### src/rtl/nway_logic_gate_if.sv
// rtl/nway_logic_gate_if.sv - control and result bundle for nway_logic_gate
//
// Purpose: groups the run/mode/input/clear controls and the gate results so
//          the gate unit and its driver connect through a single port.
// Signals (named from the gate unit's point of view):
//   i_en        1      1 = run, 0 = freeze
//   i_mode      3      0 AND, 1 OR, 2 XOR, 3 NAND, 4 NOR, 5 XNOR, 6/7 reserved
//   i_in_vec    N_IN   input channels
//   i_clr_cnt   1      synchronous clear of o_rise_cnt
//   o_gate_raw  1      registered unfiltered reduction
//   o_gate_out  1      filtered reduction
//   o_rise_cnt  CNT_W  saturating count of o_gate_out rising edges
// Modports: master drives the controls, slave is the gate unit.
interface nway_logic_gate_if #(
  parameter int N_IN  = 3,
  parameter int CNT_W = 16
);
  logic             i_en;
  logic [2:0]       i_mode;
  logic [N_IN-1:0]  i_in_vec;
  logic             i_clr_cnt;
  logic             o_gate_raw;
  logic             o_gate_out;
  logic [CNT_W-1:0] o_rise_cnt;

  modport master (
    output i_en, i_mode, i_in_vec, i_clr_cnt,
    input  o_gate_raw, o_gate_out, o_rise_cnt
  );

  modport slave (
    input  i_en, i_mode, i_in_vec, i_clr_cnt,
    output o_gate_raw, o_gate_out, o_rise_cnt
  );
endinterface

### src/rtl/nway_logic_gate.sv
// rtl/nway_logic_gate.sv - registered N-input multi-mode logic gate with glitch filter
//
// Purpose: registers N_IN inputs, reduces them with a selectable function,
//          glitch-filters the result and counts filtered rising edges.
// Ports:
//   i_clk           clock, all state on rising edge
//   i_rst           synchronous active-high reset (overrides i_en)
//   i_selftest_sel  only with NWAY_SELFTEST_EN: 1 = internal toggle pattern feeds in_q
//   bus             nway_logic_gate_if.slave (controls in, gate results out)
// Optional feature macro: NWAY_SELFTEST_EN (adds i_selftest_sel and the pattern generator).
module nway_logic_gate #(
  parameter int N_IN     = 3,
  parameter int FILT_CYC = 4,
  parameter int CNT_W    = 16,
  parameter int STIM_DIV = 5
) (
  input  logic              i_clk,
  input  logic              i_rst,
`ifdef NWAY_SELFTEST_EN
  input  logic              i_selftest_sel,
`endif
  nway_logic_gate_if.slave  bus
);
  localparam int SW = $clog2(FILT_CYC) + 1;

  generate
    if (N_IN < 2 || FILT_CYC < 1 || CNT_W < 1 || STIM_DIV < 1) begin : g_param_check
      $fatal(1, "nway_logic_gate: illegal parameter value");
    end
  endgenerate

  logic [N_IN-1:0]  r_in_q;
  logic             r_gate_raw;
  logic             r_gate_out;
  logic [SW-1:0]    r_stab_cnt;
  logic [CNT_W-1:0] r_rise_cnt;

  logic [N_IN-1:0]  w_in_src;
  logic             w_red;
  logic             w_differs;
  logic             w_settled;
  logic             w_rise;

`ifdef NWAY_SELFTEST_EN
  // Channel k toggles every (k+1)*STIM_DIV enabled cycles; all channels start low.
  localparam int ST_W = $clog2(N_IN * STIM_DIV + 1);

  logic [N_IN-1:0]           r_st_vec;
  logic [N_IN-1:0][ST_W-1:0] r_st_cnt;

  always_ff @(posedge i_clk) begin
    if (i_rst) begin
      r_st_vec <= '0;
      r_st_cnt <= '0;
    end else if (bus.i_en) begin
      for (int k = 0; k < N_IN; k++) begin
        if (r_st_cnt[k] == ST_W'((k + 1) * STIM_DIV - 1)) begin
          r_st_cnt[k] <= '0;
          r_st_vec[k] <= ~r_st_vec[k];
        end else begin
          r_st_cnt[k] <= r_st_cnt[k] + 1'b1;
        end
      end
    end
  end

  assign w_in_src = i_selftest_sel ? r_st_vec : bus.i_in_vec;
`else
  assign w_in_src = bus.i_in_vec;
`endif

  // Mode is applied combinationally at the gate_raw stage, so a mode change
  // simply looks like an input change to the filter.
  always_comb begin
    w_red = 1'b0;
    case (bus.i_mode)
      3'd0:    w_red =  (&r_in_q);
      3'd1:    w_red =  (|r_in_q);
      3'd2:    w_red =  (^r_in_q);
      3'd3:    w_red = ~(&r_in_q);
      3'd4:    w_red = ~(|r_in_q);
      3'd5:    w_red = ~(^r_in_q);
      default: w_red = 1'b0;
    endcase
  end

  assign w_differs = (r_gate_raw != r_gate_out);
  assign w_settled = (r_stab_cnt == SW'(FILT_CYC - 1));
  // A counted rise is exactly the enabled edge that flips gate_out from 0 to 1.
  assign w_rise    = bus.i_en && w_differs && w_settled && r_gate_raw;

  always_ff @(posedge i_clk) begin
    if (i_rst) begin
      r_in_q     <= '0;
      r_gate_raw <= 1'b0;
      r_gate_out <= 1'b0;
      r_stab_cnt <= '0;
      r_rise_cnt <= '0;
    end else begin
      if (bus.i_en) begin
        r_in_q     <= w_in_src;
        r_gate_raw <= w_red;
        if (!w_differs) begin
          r_stab_cnt <= '0;
        end else if (w_settled) begin
          r_gate_out <= r_gate_raw;
          r_stab_cnt <= '0;
        end else begin
          r_stab_cnt <= r_stab_cnt + 1'b1;
        end
      end
      // Clear works regardless of en and beats a coincident rise.
      if (bus.i_clr_cnt) begin
        r_rise_cnt <= '0;
      end else if (w_rise && !(&r_rise_cnt)) begin
        r_rise_cnt <= r_rise_cnt + 1'b1;
      end
    end
  end

  assign bus.o_gate_raw = r_gate_raw;
  assign bus.o_gate_out = r_gate_out;
  assign bus.o_rise_cnt = r_rise_cnt;
endmodule
### src/flat_wrapper.sv
// flat-port wrapper written by rule: the top's interface ports become plain ports
module nway_logic_gate_flat 
#(
  parameter int N_IN     = 3,
  parameter int FILT_CYC = 4,
  parameter int CNT_W    = 16,
  parameter int STIM_DIV = 5
)
  (i_clk, i_rst, bus_i_en, bus_i_mode, bus_i_in_vec, bus_i_clr_cnt, bus_o_gate_raw, bus_o_gate_out, bus_o_rise_cnt);
  nway_logic_gate_if #(.N_IN(N_IN), .CNT_W(CNT_W)) bus_i ();
  input  logic i_clk;
  input  logic i_rst;
  input wire logic [$bits(bus_i.i_en)-1:0] bus_i_en;
  input wire logic [$bits(bus_i.i_mode)-1:0] bus_i_mode;
  input wire logic [$bits(bus_i.i_in_vec)-1:0] bus_i_in_vec;
  input wire logic [$bits(bus_i.i_clr_cnt)-1:0] bus_i_clr_cnt;
  output wire logic [$bits(bus_i.o_gate_raw)-1:0] bus_o_gate_raw;
  output wire logic [$bits(bus_i.o_gate_out)-1:0] bus_o_gate_out;
  output wire logic [$bits(bus_i.o_rise_cnt)-1:0] bus_o_rise_cnt;
  assign bus_i.i_en = bus_i_en;
  assign bus_i.i_mode = bus_i_mode;
  assign bus_i.i_in_vec = bus_i_in_vec;
  assign bus_i.i_clr_cnt = bus_i_clr_cnt;
  assign bus_o_gate_raw = bus_i.o_gate_raw;
  assign bus_o_gate_out = bus_i.o_gate_out;
  assign bus_o_rise_cnt = bus_i.o_rise_cnt;
  nway_logic_gate #(.N_IN(N_IN), .FILT_CYC(FILT_CYC), .CNT_W(CNT_W), .STIM_DIV(STIM_DIV)) u_core (.i_clk(i_clk), .i_rst(i_rst), .bus(bus_i));
endmodule
### config.mk
export PLATFORM = asap7
export DESIGN_NAME = nway_logic_gate_flat
export DESIGN_NICKNAME = d
export VERILOG_FILES = /design/src/rtl/nway_logic_gate_if.sv /design/src/rtl/nway_logic_gate.sv /design/src/flat_wrapper.sv
export SDC_FILE = /design/constraint.sdc
export NUM_CORES = 1
export LEC_CHECK = 0
export CAP_MARGIN = 20
export CORE_UTILIZATION = 60
export CORNER = BC
export DETAILED_ROUTE_END_ITERATION = 8
export DONT_BUFFER_PORTS = 1
export GPL_ROUTABILITY_DRIVEN = 0
export PLACE_DENSITY = 0.88
export SLEW_MARGIN = 20
export SYNTH_ARGS = -nofsm -noshare
export SYNTH_HDL_FRONTEND = slang
export SYNTH_SLANG_ARGS = --single-unit
export TNS_END_PERCENT = 50
### constraint.sdc
# times in ps, capacitances in fF
create_clock -name i_clk -period 250 [get_ports i_clk]
set_input_delay 12.5 -clock i_clk [delete_from_list [all_inputs] [get_ports i_clk]]
set_output_delay 12.5 -clock i_clk [all_outputs]
set_load 1 [all_outputs]
==> qor.yml, run 1 <==
run_status:
  outcome: "completed"
critical_path:
  critPathKind: "reg -> reg"
  reg2regPathDepth: 5
  worst_ep_arrival_time_ps: 245
  endpoint_kind: "flip-flop"
  r2r_slack_ps: 34
  crit_fanout: 7
  startpoint_type: "flip-flop"
  cp.required_ps: 279
  endpoint: "u_core.bus.o_rise_cnt[9]"
  rr_endpoint: "u_core.bus.o_rise_cnt[9]"
  r2r_start: "u_core.bus.o_rise_cnt[1]"
  cp-startpoint: "u_core.bus.o_rise_cnt[1]"
clock_network:
  cts_buffer_depth: 2
  post-cts-setup-buffers: 0
  post_cts_resized: 0
  clock-root-buffer: "BUFx2"
  path_clk_slew_ps: 30
  clock-sinks: 24
  cts_buffers: 3
  clock_latency_ps: 37
  cts_tree: "built"
  htree_levels: 1
  postCtsHoldBufs: 17
placed_design:
  numPortBuffers: 0
  dpl.hpwl_um: 239.2
  dp_slack_ps: 34.65
floorplan:
  core_um2: 29.45
  fp-row-count: 20
  boundaryPins: 28
  die_w_um: 7.498
  die_area_um2: 56.22
  die_h_um: 7.498
  initial_core_util_pct: 61.58
final_layout:
  drive_gt1_share_pct: 36.02
  utilization_pct: 70.40
  area_growth_pct: 14.31
  layout.nets: 172
  antennaDiodeCount: 0
yosys:
  seq_area_frac_synth_pct: 38.59
  synth-main-ff-cell: "DFFHQNx1"
  synth_async_sr_flop_share_pct: 0
  synth_most_common_cell: "DFFHQNx1"
  synth_top_area_share_pct: 38.59
  mappedNetlistArea_um2: 18.14
  synth_area_per_cell_um2: 0.1277
  syn-num-nets: 152
  synthTopCellsByArea: "DFFHQNx1, XNOR2x2, INVx1"
  synth_cell_types: 27
  yosysTopAreaCell: "DFFHQNx1"
  yosys_warnings: 1
  ys_ff_latch: 24
  synth_common_cells: "DFFHQNx1, INVx1, NOR2x1"
  syn_inst: 142
drt:
  postRouteAntennaNets: 0
  wl_m4_um: 33
  vias: 1306
  drt-vias-per-instance: 6.498
  wl_um: 325
  topRoutingLayerUsed: "M5"
  m2_length_um: 112
  wire_per_inst_um: 1.617
  dr.pass1.iters: 2
  wl_m3_um: 167
  drt_iter0_drc: 41
  drc: 0
timing:
  fin_crit_sh_pct: 86.40
  maxSlewViolCount: 0
  fin_setup_tns_ps: 0
  setup_slack_ps: 34.01
  clock.fmax_ghz: 4.630
  final.setup_skew_ps: 3.526
  worst_pin_slew_ps: 61.44
  setup_violations: 0
  hold_violations: 0
  slew_headroom_pct: 80.80
  period_needed_ps: 216.0
  rsz0062_at_grt: "false"
power_and_ir_drop:
  p_leak_uw: 0.01220
  vdd_drop_max_uv: 5978
  p_per_area_mw_per_mm2: 11890
grt:
  grt_pass1_wl_um: 549
  grt_usage_pct: 7.361
  grt_max_degree: 14
  grt_pass1_vias: 1256
  gr-total-overflow: 0
run:
  max_cap_viol_count: 0
worst_hold_path:
  min-delay-path-class: "in -> reg"
[layout make-up]
| class | instances | area [um2] |
|---|---|---|
| clock buffer | 4 | 0.3353 |
| fill | 129 | 8.719 |
| inverter | 24 | 1.064 |
| multi-input combinational | 92 | 9.929 |
| sequential | 24 | 6.998 |
| tap | 40 | 1.166 |
| timing repair buffer | 17 | 1.239 |
[worst max-delay path, stage by stage (launching register included)]
cell and delay, ps:
DFFHQNx1 51, OR5x1 42, OR5x2 52, NAND3x2 26, OR3x1 17, AND3x2 19
[cells by family after synthesis]
logic type / count (synthesis) / share of synthesized area (%)
AND/OR/NAND/NOR: 58 / 31.75
AO/OA/AOI/OAI: 25 / 15.03
XOR/XNOR: 9 / 7.958
flip-flops: 24 / 38.59
buffers and inverters: 26 / 6.672
[where the power goes]
| group | total [uW] | internal, uW | leakage, uW | switching [uW] |
|---|---|---|---|---|
| combinational | 26.9 | 15.2 | 0.00805 | 11.7 |
| clock | 70.0 | 26.0 | 0.000217 | 44.0 |
| sequential | 149 | 146 | 0.00394 | 3.30 |
[per-stage QoR]
stage / total power [uW] / cell area, um2 / std cells / hold slack [ps]
after floorplan: 173.4 / 18.14 / 142 / 7.765
after global placement: 174.2 / 19.16 / 180 / 8.584
after detailed placement: 174.7 / 19.16 / 180 / 8.492
after CTS: 246.6 / 20.73 / 201 / 0.2404
after global routing: 252.3 / 20.73 / 201 / 0.7084
final: 246.5 / 20.73 / 201 / 0.4571
[routing by layer]
layer	vias up	GRT usage (%)
M6	0	0
M7	-	0
M1	524	-
M5	0	2.000
M2	689	14.25
M4	16	3.336
M3	77	16.06
[cells in the final DEF (no fill, tap or decap), drive strengths merged, types with 4 or more instances in the layout]
cell type  count
AND3           7
INV           24
NAND2          4
AND2           8
DFFHQN        24
AO21           7
XNOR2          7
BUF           21
NOR2          11
OA211          7
OR2            4
OR5            6
OAI21          4
OR3            7
[sequential cells by signal (all words and copies together), names as in the netlist]
name / flops
u_core.bus.o_gate_out: 1
u_core.r_in_q: 3
u_core.bus.o_gate_raw: 1
u_core.bus.o_rise_cnt: 16
u_core.r_stab_cnt: 3
[worst min path at each step]
stage               start                        end  slack (ps)  cells past startpoint
floorplan           i_rst      u_core.bus.o_gate_out           8                      1
global placement    i_rst      u_core.bus.o_gate_out           9                      1
detailed placement  i_rst      u_core.bus.o_gate_out           8                      1
CTS                 i_rst   u_core.bus.o_rise_cnt[4]         0.2                      2
global route        i_rst  u_core.bus.o_rise_cnt[13]         0.7                      2
finish              i_rst   u_core.bus.o_rise_cnt[9]         0.5                      2
Note: power is estimated with default switching activity, not from simulation.
==> run 2, diff against run 1 <==
- PLACE_DENSITY: 0.88 -> not set
- PLACE_DENSITY_LB_ADDON: not set -> 0.05
==> run 2 against run 1 <==
Global-route usage shrank 0.11 points; non-clock buffer count did not move; sequential power hardly changed; wire length shrank 2.5%; largest power group unchanged.
==> qor.yml, run 2 (same netlist as run 1, synthesis figures left out) <==
run_status:
  outcome: "completed"
timing:
  clock.fmax_ghz: 4.608
  rsz0062_at_grt: "false"
  setup_violations: 0
  hold_violations: 0
  fin_setup_tns_ps: 0
  final.setup_skew_ps: 2.846
  holdWs_ps: 1.061
  fin_crit_sh_pct: 86.81
  worst_pin_slew_ps: 61.48
  maxSlewViolCount: 0
  period_needed_ps: 217.0
  slew_headroom_pct: 80.79
clock_network:
  cts_tree: "built"
  clock-sinks: 24
  clock_latency_ps: 36
  htree_levels: 1
  cts_buffers: 3
  cts_buffer_depth: 2
  clock-root-buffer: "BUFx2"
  path_clk_slew_ps: 28
  post-cts-setup-buffers: 0
grt:
  grt_usage_pct: 7.248
  grt_pass1_vias: 1289
  gr-total-overflow: 0
  grt_pass1_wl_um: 530
  grt_max_degree: 14
critical_path:
  startpoint_type: "flip-flop"
  critPathKind: "reg -> reg"
  cpMaxStageDelayCell: "OR5x2"
  worst_ep_arrival_time_ps: 245
  crit_chain: "OR5x1, OR5x2, NAND3x2, OR3x1, AND3x2"
  endpoint_kind: "flip-flop"
  cpPeakStageDelay_ps: 52
  path_delay_family: "simple AND/OR/NAND/NOR gates"
  path_buf_inv: 0
  crit_fanout: 7
  cp.required_ps: 278
drt:
  drt-vias-per-instance: 6.600
  postRouteAntennaNets: 0
  wire_per_inst_um: 1.585
  drt_iter0_drc: 36
  wl_m3_um: 151
  drc: 0
  m2_length_um: 113
  wl_m4_um: 33
  vias: 1320
  wl_um: 317
  dr.pass1.iters: 2
power_and_ir_drop:
  p_per_area_mw_per_mm2: 11390
  vdd_drop_max_uv: 6614
  p_leak_uw: 0.01212
placed_design:
  placedCellCount: 180
  dpl.hpwl_um: 236
  placed_cell_area_um2: 19.16
  numPortBuffers: 0
floorplan:
  initial_core_util_pct: 61.58
  die_area_um2: 56.22
  boundaryPins: 28
  die_h_um: 7.498
  fp-row-count: 20
  die_w_um: 7.498
  core_um2: 29.45
final_layout:
  seq_area_um2: 6.998
  stdcell_count: 200
  layout.nets: 172
  final_common_cell: "DFFHQNx1"
  fillers: 170
  area_growth_pct: 13.66
  finalInstanceArea_um2: 20.62
  multiInputGateArea_um2: 9.929
  drive_gt1_share_pct: 35.63
  antennaDiodeCount: 0
  largest_reg_flops: 16
  final_cell_mix: "DFFHQNx1, INVx1, BUFx2"
worst_hold_path:
  min-delay-path-class: "in -> reg"
run:
  max_cap_viol_count: 0
## run 2: timing repair
action | in CTS | in global routing
hold endpoints to repair | 11 | 0
hold buffers | 17 | 0
resized for setup | 0 | 0
endpoints found under the setup margin | 0 | 0
## run 2: area by class of cell
| class | count | share of cell area, % |
|---|---|---|
| Multi-Input combinational cell | 92 | 48.16 |
| Inverter | 24 | 5.163 |
| Clock buffer | 3 | 1.061 |
| Sequential cell | 24 | 33.95 |
| Timing Repair Buffer | 17 | 6.011 |
| Tap cell | 40 | 5.658 |
## run 2: layer usage
layer  GRT usage, %  share of wire, %  vias up
M5            3.778               5.7        0
M2            13.59                36      694
M1                -                 -      523
M6                0                 0        0
M3            14.85                48       83
M7                0                 0        -
M4            3.263                10       20
## run 2: worst paths after layout
path | startpoint | endpoint | slack [ps] | cells past startpoint
worst min register to register | u_core.r_stab_cnt[2] | u_core.r_stab_cnt[2] | 42 | 1
worst max register to register | u_core.bus.o_rise_cnt[1] | u_core.bus.o_rise_cnt[9] | 33 | 5
worst max-delay path | u_core.bus.o_rise_cnt[1] | u_core.bus.o_rise_cnt[9] | 33 | 5
worst min-delay path | i_rst | u_core.bus.o_rise_cnt[4] | 1 | 2
## run 2: metrics by stage
| step | worst slack [ps] | power (uW) | utilization, % |
|---|---|---|---|
| global route | 27.77 | 240.8 | 70.00 |
| CTS | 34.67 | 235.2 | 70.00 |
| detailed placement | 33.11 | 174.7 | 65.05 |
| floorplan | 42.87 | 173.4 | - |
| finish | 32.97 | 234.9 | 70.00 |
| global placement | 36.06 | 174.2 | 65.05 |
## run 2: where the power goes
group          switching [uW]  internal, uW  total [uW]  leakage, uW
combinational            11.7          15.2        26.9      0.00805
clock                    42.2          16.5        58.7     0.000130
sequential               3.09           146         149      0.00394
